<file path="src/rtl/mem_responder.sv">
// rtl/mem_responder.sv - strobe-driven memory responder with read wait states, sticky error and saturating statistics
// Services one access per strobe assertion; HOLD waits for both strobes low before re-arming.
module mem_responder #(
  parameter int          AWIDTH  = 5,
  parameter int          DWIDTH  = 8,
  parameter int          RD_WAIT = 0,
  parameter logic [15:0] CNT_SAT = 16'hFFFF
) (
  input  logic              clk,
  input  logic              rst_,
  input  logic [AWIDTH-1:0] addr,
  input  logic [DWIDTH-1:0] data_in,
  input  logic              mem_rd,
  input  logic              mem_wr,
  output logic [DWIDTH-1:0] data_out,
  output logic              rd_valid,
  output logic              wr_done,
  output logic              err,
  output logic [15:0]       rd_count,
  output logic [15:0]       wr_count
);

  localparam int DEPTH = 2**AWIDTH;

  localparam logic [1:0] IDLE = 2'd0;
  localparam logic [1:0] READ = 2'd1;
  localparam logic [1:0] HOLD = 2'd2;

  logic [1:0]        state;
  logic [3:0]        wait_cnt;
  logic [AWIDTH-1:0] rd_addr;
  logic [DWIDTH-1:0] mem [DEPTH];
  logic              both;
  logic              wr_go;

  assign both  = mem_rd & mem_wr;
  assign wr_go = rst_ & (state == IDLE) & mem_wr & ~mem_rd;

  // The array is deliberately left out of reset so contents survive rst_.
  always_ff @(posedge clk) begin
    if (wr_go) mem[addr] <= data_in;
  end

  always_ff @(posedge clk or negedge rst_) begin
    if (!rst_) begin
      state    <= IDLE;
      wait_cnt <= 4'd0;
      rd_addr  <= '0;
      data_out <= '0;
      rd_valid <= 1'b0;
      wr_done  <= 1'b0;
      err      <= 1'b0;
      rd_count <= 16'd0;
      wr_count <= 16'd0;
    end else begin
      rd_valid <= 1'b0;
      wr_done  <= 1'b0;
      if (both) err <= 1'b1;
      case (state)
        IDLE: begin
          if (mem_rd && !mem_wr) begin
            rd_addr  <= addr;
            wait_cnt <= 4'(RD_WAIT);
            state    <= READ;
          end else if (mem_wr && !mem_rd) begin
            wr_done <= 1'b1;
            if (wr_count != CNT_SAT) wr_count <= wr_count + 16'd1;
            state   <= HOLD;
          end else if (both) begin
            state <= HOLD;
          end
        end
        READ: begin
          // A write strobe here is a violation; the pending read still completes.
          if (mem_wr) err <= 1'b1;
          if (wait_cnt != 4'd0) begin
            wait_cnt <= wait_cnt - 4'd1;
          end else begin
            data_out <= mem[rd_addr];
            rd_valid <= 1'b1;
            if (rd_count != CNT_SAT) rd_count <= rd_count + 16'd1;
            state    <= HOLD;
          end
        end
        HOLD: begin
          if (!mem_rd && !mem_wr) state <= IDLE;
        end
        default: state <= IDLE;
      endcase
    end
  end

endmodule
</file>
<file path="config.mk">
export PLATFORM = asap7
export DESIGN_NAME = mem_responder
export DESIGN_NICKNAME = d
export VERILOG_FILES = /design/src/rtl/mem_responder.sv
export SDC_FILE = /design/constraint.sdc
export NUM_CORES = 1
export LEC_CHECK = 0
export BUFFER_PORTS_ARGS = -buffer_cell BUFx2_ASAP7_75t_R
export CORE_ASPECT_RATIO = 0.7
export CORE_MARGIN = 1
export CORE_UTILIZATION = 40
export CORNER = BC
export DETAILED_ROUTE_END_ITERATION = 16
export PLACE_DENSITY_LB_ADDON = 0.3
export SYNTH_ARGS = -nofsm -noshare
export SYNTH_HDL_FRONTEND = slang
export SYNTH_SLANG_ARGS = --single-unit
</file>
<file path="constraint.sdc">
# times in ps, capacitances in fF
create_clock -name clk -period 370 [get_ports clk]
set_input_delay 74 -clock clk [delete_from_list [all_inputs] [get_ports clk]]
set_output_delay 74 -clock clk [all_outputs]
set_load 2 [all_outputs]
</file>
==> summary.md, run 1 <==
| Metric | Value |
|---|---|
| Via count | `between 10,000 and 15,000` |
| Clk_skew | `7.921 ps` |
| Die W | `around 29 µm` |
| Io pins | `60` |
| Status | `completed` |
| GRT Util Overall | `8.190%` |
| Cell Area, Synth | `~210 µm²` |
| Worst-path cell chain | `BUFx6f -> NAND2x1 -> AO33x2 -> OR4x1 -> AND4x1 -> AO21x1` |
| Slew HR | `between 20% and 30%` |
| CP max stage cell | `DFFASRHQNx1` |
| Worst R2R Start | `rd_addr[0]` |
| Cts bufs inserted | `16` |
| Post-synth top area cell | `DFFHQNx1` |
| Nets | `around 1,600` |
| Avg Cell Area, Syn | `0.1311 µm²` |
| Worst Path Buf+Inv | `1` |
| HPWL after DPL | `roughly 2800 µm` |
| Initial DRT Pass Iterations | `4` |
| Post-CTS Setup Bufs | `0` |
| Initial DRC Count | `about 380` |
| Die ar. | `618.9 µm²` |
| Endpoint class of the critical path | `flop` |
| Post-cts sizing count | `0` |
| CTS tree | `built` |
| RePlAce Congestion | `between 0.5 and 0.6` |
| Clk slew on worst S/H paths | `roughly 18 ps` |
| Routed M4 length | `roughly 430 µm` |
| Root buf cell | `BUFx8` |
| Wl on M2 | `between 2000 and 2500 µm` |
| Lkg Pwr | `about 140 nW` |
| R2r setup slk | `~67 ps` |
| Crit start category | `flop` |
| Die height | `21.12 µm` |
| CP top delay family | `simple AND/OR/NAND/NOR gates` |
| FMAX | `3295 MHz` |
| Worst VDD drop | `0.009558 V` |
| Seq/Total Area, Yosys | `45.55%` |
| Worst-Skew Late Latency | `approximately 67 ps` |
| Main area contributors after synthesis | `DFFHQNx1 (36%), NAND2x1 (12%), DFFASRHQNx1 (9.8%)` |
| Layout area overhead | `4.782%` |
| Power density cells | `around 14,000 nW/µm²` |
| Crit path largest cell delay | `roughly 61 ps` |
| Largest buffer count on any clock path | `3` |
| Tcrit/Tclk final | `just over 80%` |
| Yosys reg bits | `a little over 300` |
| CP arrival | `approximately 360 ps` |
| Slew Viols, Final | `0` |
| Wirelength per Cell | `~2.4 µm` |
| M3 WL | `1801 µm` |
| Worst Reg-to-Reg Cells | `6` |
| Drt total wl | `about 4400 µm` |
| Starting Density | `40.52%` |
| Clock sink count | `310` |
| Inst Count DP | `about 1,800` |
| Ratio of cells with drive above 1 in the final layout | `roughly a fifth` |
| Remaining antenna violation count after routing | `0` |
| # diodes | `0` |
| Synth Instances | `around 1,600` |
| Synth unique cells | `37` |
| # H-tree levels | `1` |
| Largest fanout on the critical path | `62` |
| Worst Tran Pin Value | `around 230 ps` |
| Number of hold-repair buffers added at the cts stage | `1` |
| DP Area | `~210 µm²` |
| CORE AREA | `515.4 µm²` |
| Unrepaired setup endpoints after global routing | `no` |
| Largest net degree at the start of global routing | `68` |
| DRC Markers | `0` |
| Vias per Instance | `~7.7` |
| Global route total overflow | `0` |
| Final Hold Fails | `0` |
| Req. time, crit path | `roughly 420 ps` |
| Crit path time final | `between 300 and 400 ps` |
| Max-Cap Viols | `0` |
| Ys Warns | `1` |
| Final setup violation count | `0` |
| Synth top area share | `around 36%` |
| Filler-free cell count of the finished design | `between 1,500 and 2,000` |
| Buffers on Ports | `59` |
| Vias in the first global route | `11,611` |
| FF-to-FF End | `data_out[1]` |
| Min-Delay Path Class | `input port to asynchronous set/reset pin` |
| Critical path class | `flop to flop` |
| First-pass GRT wire length | `6566 µm` |
| Setup_tns | `0 ps` |
| Design area | `approximately 220 µm²` |
| Num rows | `70` |
==> cells in the final DEF, fill, tap and decap left out, types with 4 or more instances in the layout <==
cell / n
NOR2x1: 164
BUFx2: 63
INVx1: 133
XNOR2x2: 19
AO21x1: 201
AOI21x1: 4
AO33x2: 29
NAND2x1: 285
OR2x2: 5
OA211x2: 66
OR3x1: 17
BUFx6f: 4
AND4x1: 13
DFFASRHQNx1: 54
AND3x1: 41
TIEHIx1: 54
OAI21x1: 5
OR4x1: 42
OA21x2: 83
BUFx3: 6
DFFHQNx1: 256
BUFx16f: 14
AND2x2: 29
==> cells by family (layout without fill, tap and decap cells) <==
kind of cell / count (synthesis) / count (layout) / synth area share [%]
AOI/OAI and AO/OA: 393 / 393 / 19.00
xor gates and xnor gates: 19 / 19 / 1.459
buffers and inverters: 257 / 232 / 7.407
DFF: 310 / 310 / 45.55
other: 1 / 54 / 0.02094
and+or+nand+nor: 613 / 613 / 26.56
==> layer usage <==
| layer | global-route usage, % | vias up | part of all wire, % |
|---|---|---|---|
| M1 | - | 5255 | - |
| M2 | 23.36 | 7707 | 47 |
| M3 | 13.82 | 752 | 41 |
| M4 | 2.095 | 73 | 9.9 |
| M5 | 1.090 | 0 | 2.0 |
| M6 | 0 | 0 | 0 |
| M7 | 0 | - | 0 |
==> metrics by stage <==
stage	hold slack [ps]	power [W]	utilization, %	worst slack [ps]
finish	11.33	0.003115	42.46	66.51
global route	7.715	0.003189	42.46	70.59
CTS	10.27	0.003124	42.46	101.9
detailed placement	36.75	0.002226	41.16	88.45
global placement	36.44	0.002223	41.16	90.04
floorplan	34.93	0.002086	-	134.7
==> Yosys cell counts (all sizes together) <==
| master | number |
|---|---|
| DFFHQN | 256 |
| BUF | 123 |
| AND5 | 2 |
| NAND2 | 287 |
| AND2 | 32 |
| OAI21 | 5 |
| AO21 | 201 |
| INV | 134 |
| XNOR2 | 19 |
| NAND3 | 1 |
| OR5 | 2 |
| OR3 | 18 |
| AO32 | 2 |
| AO22 | 1 |
| OA21 | 83 |
| OR2 | 5 |
| AOI22 | 1 |
| NOR2 | 164 |
| AND3 | 42 |
| NOR3 | 2 |
| AO33 | 29 |
| OR4 | 45 |
| AND4 | 13 |
| DFFASRHQN | 54 |
| TIEHI | 1 |
| OA211 | 66 |
| AOI21 | 4 |
| OAI22 | 1 |
==> worst max path at each step <==
stage               slack (ps)        from  depth (start not counted)      endpoint
global route                71  rd_addr[0]                          6   data_out[2]
CTS                        102  rd_addr[0]                          7   data_out[1]
floorplan                  135      mem_wr                          6  wr_count[11]
global placement            90      mem_rd                          7    mem[24][4]
finish                      67  rd_addr[0]                          6   data_out[1]
detailed placement          88      mem_rd                          7    mem[30][3]
==> report_power, final <==
part / switching (W) / internal, W
clock network: 0.000438 / 0.000487
logic: 0.000409 / 0.000348
registers: 0.0000788 / 0.00135
total: 0.000926 / 0.00219
==> layout make-up <==
cell class | count | area, µm²
tie | 54 | 2.362
clock inverter | 3 | 0.1895
timing repair buffer | 70 | 5.482
sequential | 310 | 95.12
inverter | 134 | 5.890
multi-input combinational | 1025 | 98.21
tap | 176 | 5.132
clock buffer | 25 | 6.444
fill | 2481 | 296.6
==> flip-flops by register name, summed over array words and instances, names as in the netlist <==
register	flops
data_out	8
err	1
mem	256
rd_addr	5
rd_count	16
rd_valid	1
state	2
wait_cnt	4
wr_count	16
wr_done	1
==> worst reg2reg max path: cells and delay by family, from the launching register on <==
family	cells	stage delay (ps)
buf+inv	1	30
flops	1	61
compound gates	2	46
simple gates	3	155
Power figures use the tool's default switching activity.
==> inputs of run 2 (changes only) <==
clock period = 290 ps   (was 370 ps; I/O delays follow)
==> run 2 against run 1 <==
- final cell count grew 1.3%
- maximum frequency up 15%
- combinational power increased by 29%
- register-to-register slack got worse by 40 ps
- sequential cell count unchanged
- global-route usage is essentially flat
- hold slack lost 0.98 ps
- power grew 27%
- critical path depth unchanged
- first-iteration DRC count decreased by 2.9%
- sequential power grew 28%
- setup slack worse by 40 ps
==> summary.md, run 2 (synthesis results as in run 1) <==
| Metric | Value |
|---|---|
| Number of hold-repair buffers added at the cts stage | `0 (-1)` |
| Unrepaired setup endpoints after global routing | `no` |
| Via count | `13,759 (-0.20%)` |
| Design area | `220.6 µm² (+0.83%)` |
| # H-tree levels | `1 (unchanged)` |
| Status | `completed` |
| Power Total | `0.003954 W (+27%)` |
| Worst-path cell chain | `AND2x2 -> AND5x1 -> AND2x2 -> NAND2x1 -> NAND2x1 -> OA21x2` |
| Io pins | `60 (unchanged)` |
| Crit path largest cell delay | `61 ps (about the same)` |
| DRC Markers | `0 (unchanged)` |
| Initial DRT Pass Iterations | `4 (unchanged)` |
| Starting Density | `40.52% (unchanged)` |
| Ratio of cells with drive above 1 in the final layout | `22.19% (+1.2 points)` |
| Largest net degree at the start of global routing | `55 (-19%)` |
| Drt total wl | `4344 µm (-1.1%)` |
| Worst VDD drop | `0.01045 V (+9.3%)` |
| Worst-Skew Late Latency | `67 ps (about the same)` |
| Worst R2R Start | `state[1]` |
| Slew HR | `61.62% (+34 points)` |
| Largest fanout on the critical path | `16 (-74%)` |
| Num rows | `70 (unchanged)` |
| Buffers on Ports | `59 (unchanged)` |
| Req. time, crit path | `346 ps (-78 ps)` |
| Remaining antenna violation count after routing | `0 (unchanged)` |
| Crit start category | `flop` |
| Setup WS pre-CTS | `23.80 ps (-64.66 ps)` |
| Worst Tran Pin Value | `122.8 ps (-109.8 ps)` |
| CP top delay family | `simple AND/OR/NAND/NOR gates` |
| Core Util, Final | `42.81% (+0.35 points)` |
| # fillers | `2,453 (-1.1%)` |
| Root buf cell | `BUFx8` |
| Lkg Pwr | `138.5 nW (+1.6%)` |
| Initial DRC Count | `370 (-2.9%)` |
| Cts bufs inserted | `16 (unchanged)` |
| Area of the multi-input gates | `98.21 µm² (unchanged)` |
| Register bank with the most flops | `mem` |
| HP Start | `mem_wr` |
| Power density cells | `17,920 nW/µm² (+26%)` |
| Vias per Instance | `7.556 (-1.5%)` |
| HPWL after DPL | `2902 µm (+2.5%)` |
| Biggest regs | `mem (256), rd_count (16), wr_count (16)` |
| Worst Path Buf+Inv | `0 (-1)` |
| CP arrival | `320 ps (-38 ps)` |
| Final setup violation count | `0 (unchanged)` |
| Endpoint class of the critical path | `flop` |
| CTS tree | `built` |
| Crit path from | `state[1]` |
| Clk_skew | `7.104 ps (-0.8170 ps)` |
| Post-cts sizing count | `0 (unchanged)` |
| Layout area overhead | `5.648%` |
| # diodes | `0 (unchanged)` |
| Max FFs per register | `256 (unchanged)` |
| Global route total overflow | `0 (unchanged)` |
| Commonest cells after routing, fill and taps aside | `NAND2x1 (285), DFFHQNx1 (256), AO21x1 (201)` |
| Max-Cap Viols | `0 (unchanged)` |
| RePlAce Congestion | `0.5740 (+1.4%)` |
| Slew Viols, Final | `0 (unchanged)` |
| Critical path class | `flop to flop` |
| CORE AREA | `515.4 µm² (unchanged)` |
| Min-Delay Path Class | `input port to flop` |
| Clock sink count | `310 (unchanged)` |
| Clk slew on worst S/H paths | `17 ps (about the same)` |
| CP max stage cell | `DFFASRHQNx1` |
| Largest buffer count on any clock path | `3 (unchanged)` |
| First-pass GRT wire length | `6573 µm (+0.11%)` |
| Post-CTS Setup Bufs | `0 (unchanged)` |
| Seq. cell area | `95.12 µm² (unchanged)` |
| Wirelength per Cell | `2.386 µm (-2.4%)` |
| Die height | `21.12 µm (unchanged)` |
| GRT Util Overall | `8.171% (-0.019 points)` |
| Crit path time final | `264.0 ps (-39.52 ps)` |
| Vias in the first global route | `11,853 (+2.1%)` |
| Die W | `29.31 µm (unchanged)` |
| DP Area | `214.3 µm² (+1.0%)` |
| Setup_tns | `0 ps (unchanged)` |
| Final worst setup slack | `26.04 ps (-40.48 ps)` |
| Final Hold Fails | `0 (unchanged)` |
| Tcrit/Tclk final | `91.02% (+9.0 points)` |
| Die ar. | `618.9 µm² (unchanged)` |
| Nets | `1,652 (+1.5%)` |
| FMAX | `3788 MHz (+15%)` |
| Most common cell after layout, fill and taps aside | `NAND2x1` |
==> run 2: cell types whose count changed in the layout (fill, tap and decap cells not counted) <==
cell	change
BUFx3	+26
INVx3	+3
BUFx5	+1
BUFx12	+3
INVx2	-2
BUFx4	-1
BUFx24	-2
BUFx6f	-1
BUFx4f	-1
BUFx2	-2
==> run 2: area by class of cell <==
| type | count | area share (%) |
|---|---|---|
| multi-input cells | 1025 | 44.51 |
| inverters | 134 | 2.670 |
| clock inverters | 4 | 0.1322 |
| clock buffers | 24 | 2.762 |
| tie cells | 54 | 1.071 |
| flip-flops and latches | 310 | 43.11 |
| well taps | 176 | 2.326 |
| repair buffers | 94 | 3.416 |
==> run 2: final timing paths <==
kind	to	slack (ps)	cells after the start
max	mem[24][4]	26	6
min	err	10	2
max reg2reg	mem[24][4]	26	6
min reg2reg	wait_cnt[3]	37	1
max in group asynchronous	wr_count[3]	233	2
min in group asynchronous	rd_addr[1]	24	2
==> run 2: routing by layer <==
layer / wire length (µm) / GRT usage [%] / up-vias
M7: 0 / 0 / -
M6: 0 / 0 / 0
M5: 80 / 1.071 / 0
M4: 396 / 1.915 / 66
M3: 1793 / 13.86 / 716
M2: 2072 / 23.42 / 7674
M1: - / - / 5303
==> run 2: through the flow <==
stage,hold WS (ps),instances
after floorplan,34.93,1646
after global placement,36.35,1793
after detailed placement,36.45,1793
after CTS,9.922,1821
after global routing,7.642,1821
final,10.35,1821
==> run 2: report_power, final <==
part | leakage [nW] | switching [W] | internal [W] | total, W
clock network | 6.18 | 0.000561 | 0.000591 | 0.00115
registers | 39.4 | 0.000101 | 0.00173 | 0.00183
logic | 92.9 | 0.000524 | 0.000450 | 0.000974
==> inputs of run 3 (changes only) <==
PLACE_DENSITY = 0.63   (was not set)
PLACE_DENSITY_LB_ADDON = not set   (was 0.3)
==> run 3 against run 2 <==
- clock-buffer cell count down 2
- first-iteration DRC count down 6.2%
- hold slack worse by 1.6 ps
- largest cell class unchanged
- largest power group unchanged
- routed wire length up 0.76%
- global-route usage up 0.11 points
==> summary.md, run 3 (synthesis results as in run 1) <==
| Metric | Value |
|---|---|
| Initial DRT Pass Iterations | `4 (unchanged)` |
| Min-Delay Path Class | `input port to flop` |
| Layout area overhead | `5.759%` |
| Final setup violation count | `0 (unchanged)` |
| Design area | `220.9 µm² (+0.11%)` |
| Worst-Skew Late Latency | `69 ps (about the same)` |
| Switch Pwr | `0.001192 W (+0.62%)` |
| CORE AREA | `515.4 µm² (unchanged)` |
| Final worst setup slack | `24.65 ps (-1.384 ps)` |
| Switching share of power | `30.41% (+0.44 points)` |
| Wl on M2 | `1961 µm (-5.4%)` |
| Routed M4 length | `440 µm (+11%)` |
| Remaining antenna violation count after routing | `0 (unchanged)` |
| Biggest regs | `mem (256), rd_count (16), wr_count (16)` |
| Power density cells | `17,750 nW/µm² (-0.93%)` |
| Worst VDD drop | `0.009861 V (-5.6%)` |
| Final Hold Fails | `0 (unchanged)` |
| # diodes | `0 (unchanged)` |
| Vias in the first global route | `11,882 (+0.24%)` |
| Req. time, crit path | `351 ps (+6 ps)` |
| Slew HR | `61.12% (-0.50 points)` |
| R2r setup slk | `25 ps (about the same)` |
| Max FFs per register | `256 (unchanged)` |
| Root buf cell | `BUFx8` |
| # H-tree levels | `1 (unchanged)` |
| DP Area | `214.7 µm² (+0.19%)` |
| Global route total overflow | `0 (unchanged)` |
| Status | `completed` |
| Cell internal pwr | `0.002729 W (-1.4%)` |
| Clk pwr share | `28.3% (-0.8 points)` |
| FMAX | `3769 MHz (-0.52%)` |
| Drt total wl | `4377 µm (+0.76%)` |
| Largest fanout on the critical path | `27 (+11)` |
| Logic pwr share | `25.2% (+0.6 points)` |
| Endpoint class of the critical path | `flop` |
| Num rows | `70 (unchanged)` |
| Largest buffer count on any clock path | `3 (unchanged)` |
| Die ar. | `618.9 µm² (unchanged)` |
| Nets | `1,654 (+0.12%)` |
| Slew Viols, Final | `0 (unchanged)` |
| First-pass GRT wire length | `6620 µm (+0.72%)` |
| Die height | `21.12 µm (unchanged)` |
| Post-cts sizing count | `0 (unchanged)` |
| Wirelength per Cell | `2.401 µm (+0.65%)` |
| Ratio of cells with drive above 1 in the final layout | `22.28% (+0.094 points)` |
| # fillers | `2,538 (+3.5%)` |
| GRT Util Overall | `8.280% (+0.11 points)` |
| Cts bufs inserted | `16 (unchanged)` |
| Starting Density | `40.52% (unchanged)` |
| CTS tree | `built` |
| Buffers on Ports | `59 (unchanged)` |
| Crit path time final | `265.3 ps (+1.384 ps)` |
| Clk_skew | `6.853 ps (-0.2516 ps)` |
| Most common cell after layout, fill and taps aside | `NAND2x1` |
| Max-Cap Viols | `0 (unchanged)` |
| Die W | `29.31 µm (unchanged)` |
| CP arrival | `327 ps (+7 ps)` |
| Register bank with the most flops | `mem` |
| Io pins | `60 (unchanged)` |
| HPWL after DPL | `2874 µm (-0.98%)` |
| Commonest cells after routing, fill and taps aside | `NAND2x1 (285), DFFHQNx1 (256), AO21x1 (201)` |
| Via count | `13,781 (+0.16%)` |
| Tcrit/Tclk final | `91.50% (+0.48 points)` |
| DRC Markers | `0 (unchanged)` |
| Clk slew on worst S/H paths | `19 ps (+2 ps)` |
| Worst Tran Pin Value | `124.4 ps (+1.590 ps)` |
| Unrepaired setup endpoints after global routing | `no` |
| Clock sink count | `310 (unchanged)` |
| Critical path class | `flop to flop` |
| Vias per Instance | `7.560 (about the same)` |
| M3 WL | `1859 µm (+3.7%)` |
| Setup WS pre-CTS | `25.99 ps (+2.193 ps)` |
| Setup_tns | `0 ps (unchanged)` |
| Crit start category | `flop` |
| RePlAce Congestion | `0.5749 (+0.16%)` |
| Initial DRC Count | `347 (-6.2%)` |
| Flop pwr share | `46.5% (+0.3 points)` |
| Lkg Pwr | `138.6 nW (about the same)` |
| Largest net degree at the start of global routing | `54 (-1.8%)` |
-- run 3: cell count changes in the layout (fill, tap and decap cells not counted), sizes merged --
cell and delta:
INV +2
-- run 3: path summary, 6_finish.rpt --
check | from | endpoint | depth (start not counted)
max in group asynchronous | rst_ | wr_count[8] | 3
worst min register to register | wait_cnt[3] | wait_cnt[3] | 1
worst max register to register | rd_addr[0] | data_out[0] | 8
worst max-delay path | rd_addr[0] | data_out[0] | 8
min in group asynchronous | rst_ | state[0] | 3
worst min-delay path | mem_wr | err | 2
-- run 3: metrics by stage --
| step | hold slack (ps) | utilization (%) | power, W | instances |
|---|---|---|---|---|
| final | 8.748 | 42.85 | 0.003921 | 1823 |
| after global placement | 37.61 | 41.65 | 0.002859 | 1793 |
| after floorplan | 34.93 | - | 0.002662 | 1646 |
| after global routing | 6.171 | 42.85 | 0.004024 | 1823 |
| after CTS | 7.569 | 42.85 | 0.003936 | 1823 |
| after detailed placement | 37.30 | 41.65 | 0.002863 | 1793 |
-- run 3: power groups by stage --
stage          Sequential [W]  Combinational, W  Clock [W]
6_report              0.00182          0.000987    0.00111
3_3_place_gp          0.00188          0.000981          0
3_5_place_dp          0.00188          0.000984          0
4_1_cts               0.00183          0.000988    0.00112
2_1_floorplan         0.00187          0.000795          0
5_1_grt               0.00183           0.00103    0.00116
-- run 3: critical path, cell delays in order, from the launching register on --
cell and delay (ps):
DFFASRHQNx1 53, BUFx6f 22, BUFx3 35, NOR2x1 14, AO21x1 17, AO32x1 27
OR4x1 28, AND4x1 19, AO21x1 17
-- run 3: timing repair --
item / 4_1_cts / 5_1_grt
endpoints found under the hold margin: 1 / 0
hold buffers: 2 / 0
setup buffers: 0 / 0
-- run 3: final cells by class --
type | count | area (µm²) | area share, %
Multi-Input combinational cell | 1025 | 98.21 | 44.47
Sequential cell | 310 | 95.12 | 43.07
Timing Repair Buffer | 96 | 8.092 | 3.664
Inverter | 134 | 5.890 | 2.667
Clock buffer | 22 | 5.540 | 2.508
Tap cell | 176 | 5.132 | 2.324
Tie cell | 54 | 2.362 | 1.069
Clock inverter | 6 | 0.5249 | 0.2376
-- run 3: routing by layer --
metal,part of all wire (%),vias up,GRT usage (%)
M4,10,85,2.292
M7,0,-,0
M6,0,0,0
M1,-,5307,-
M2,45,7663,22.28
M5,2.6,0,1.539
M3,42,726,14.61
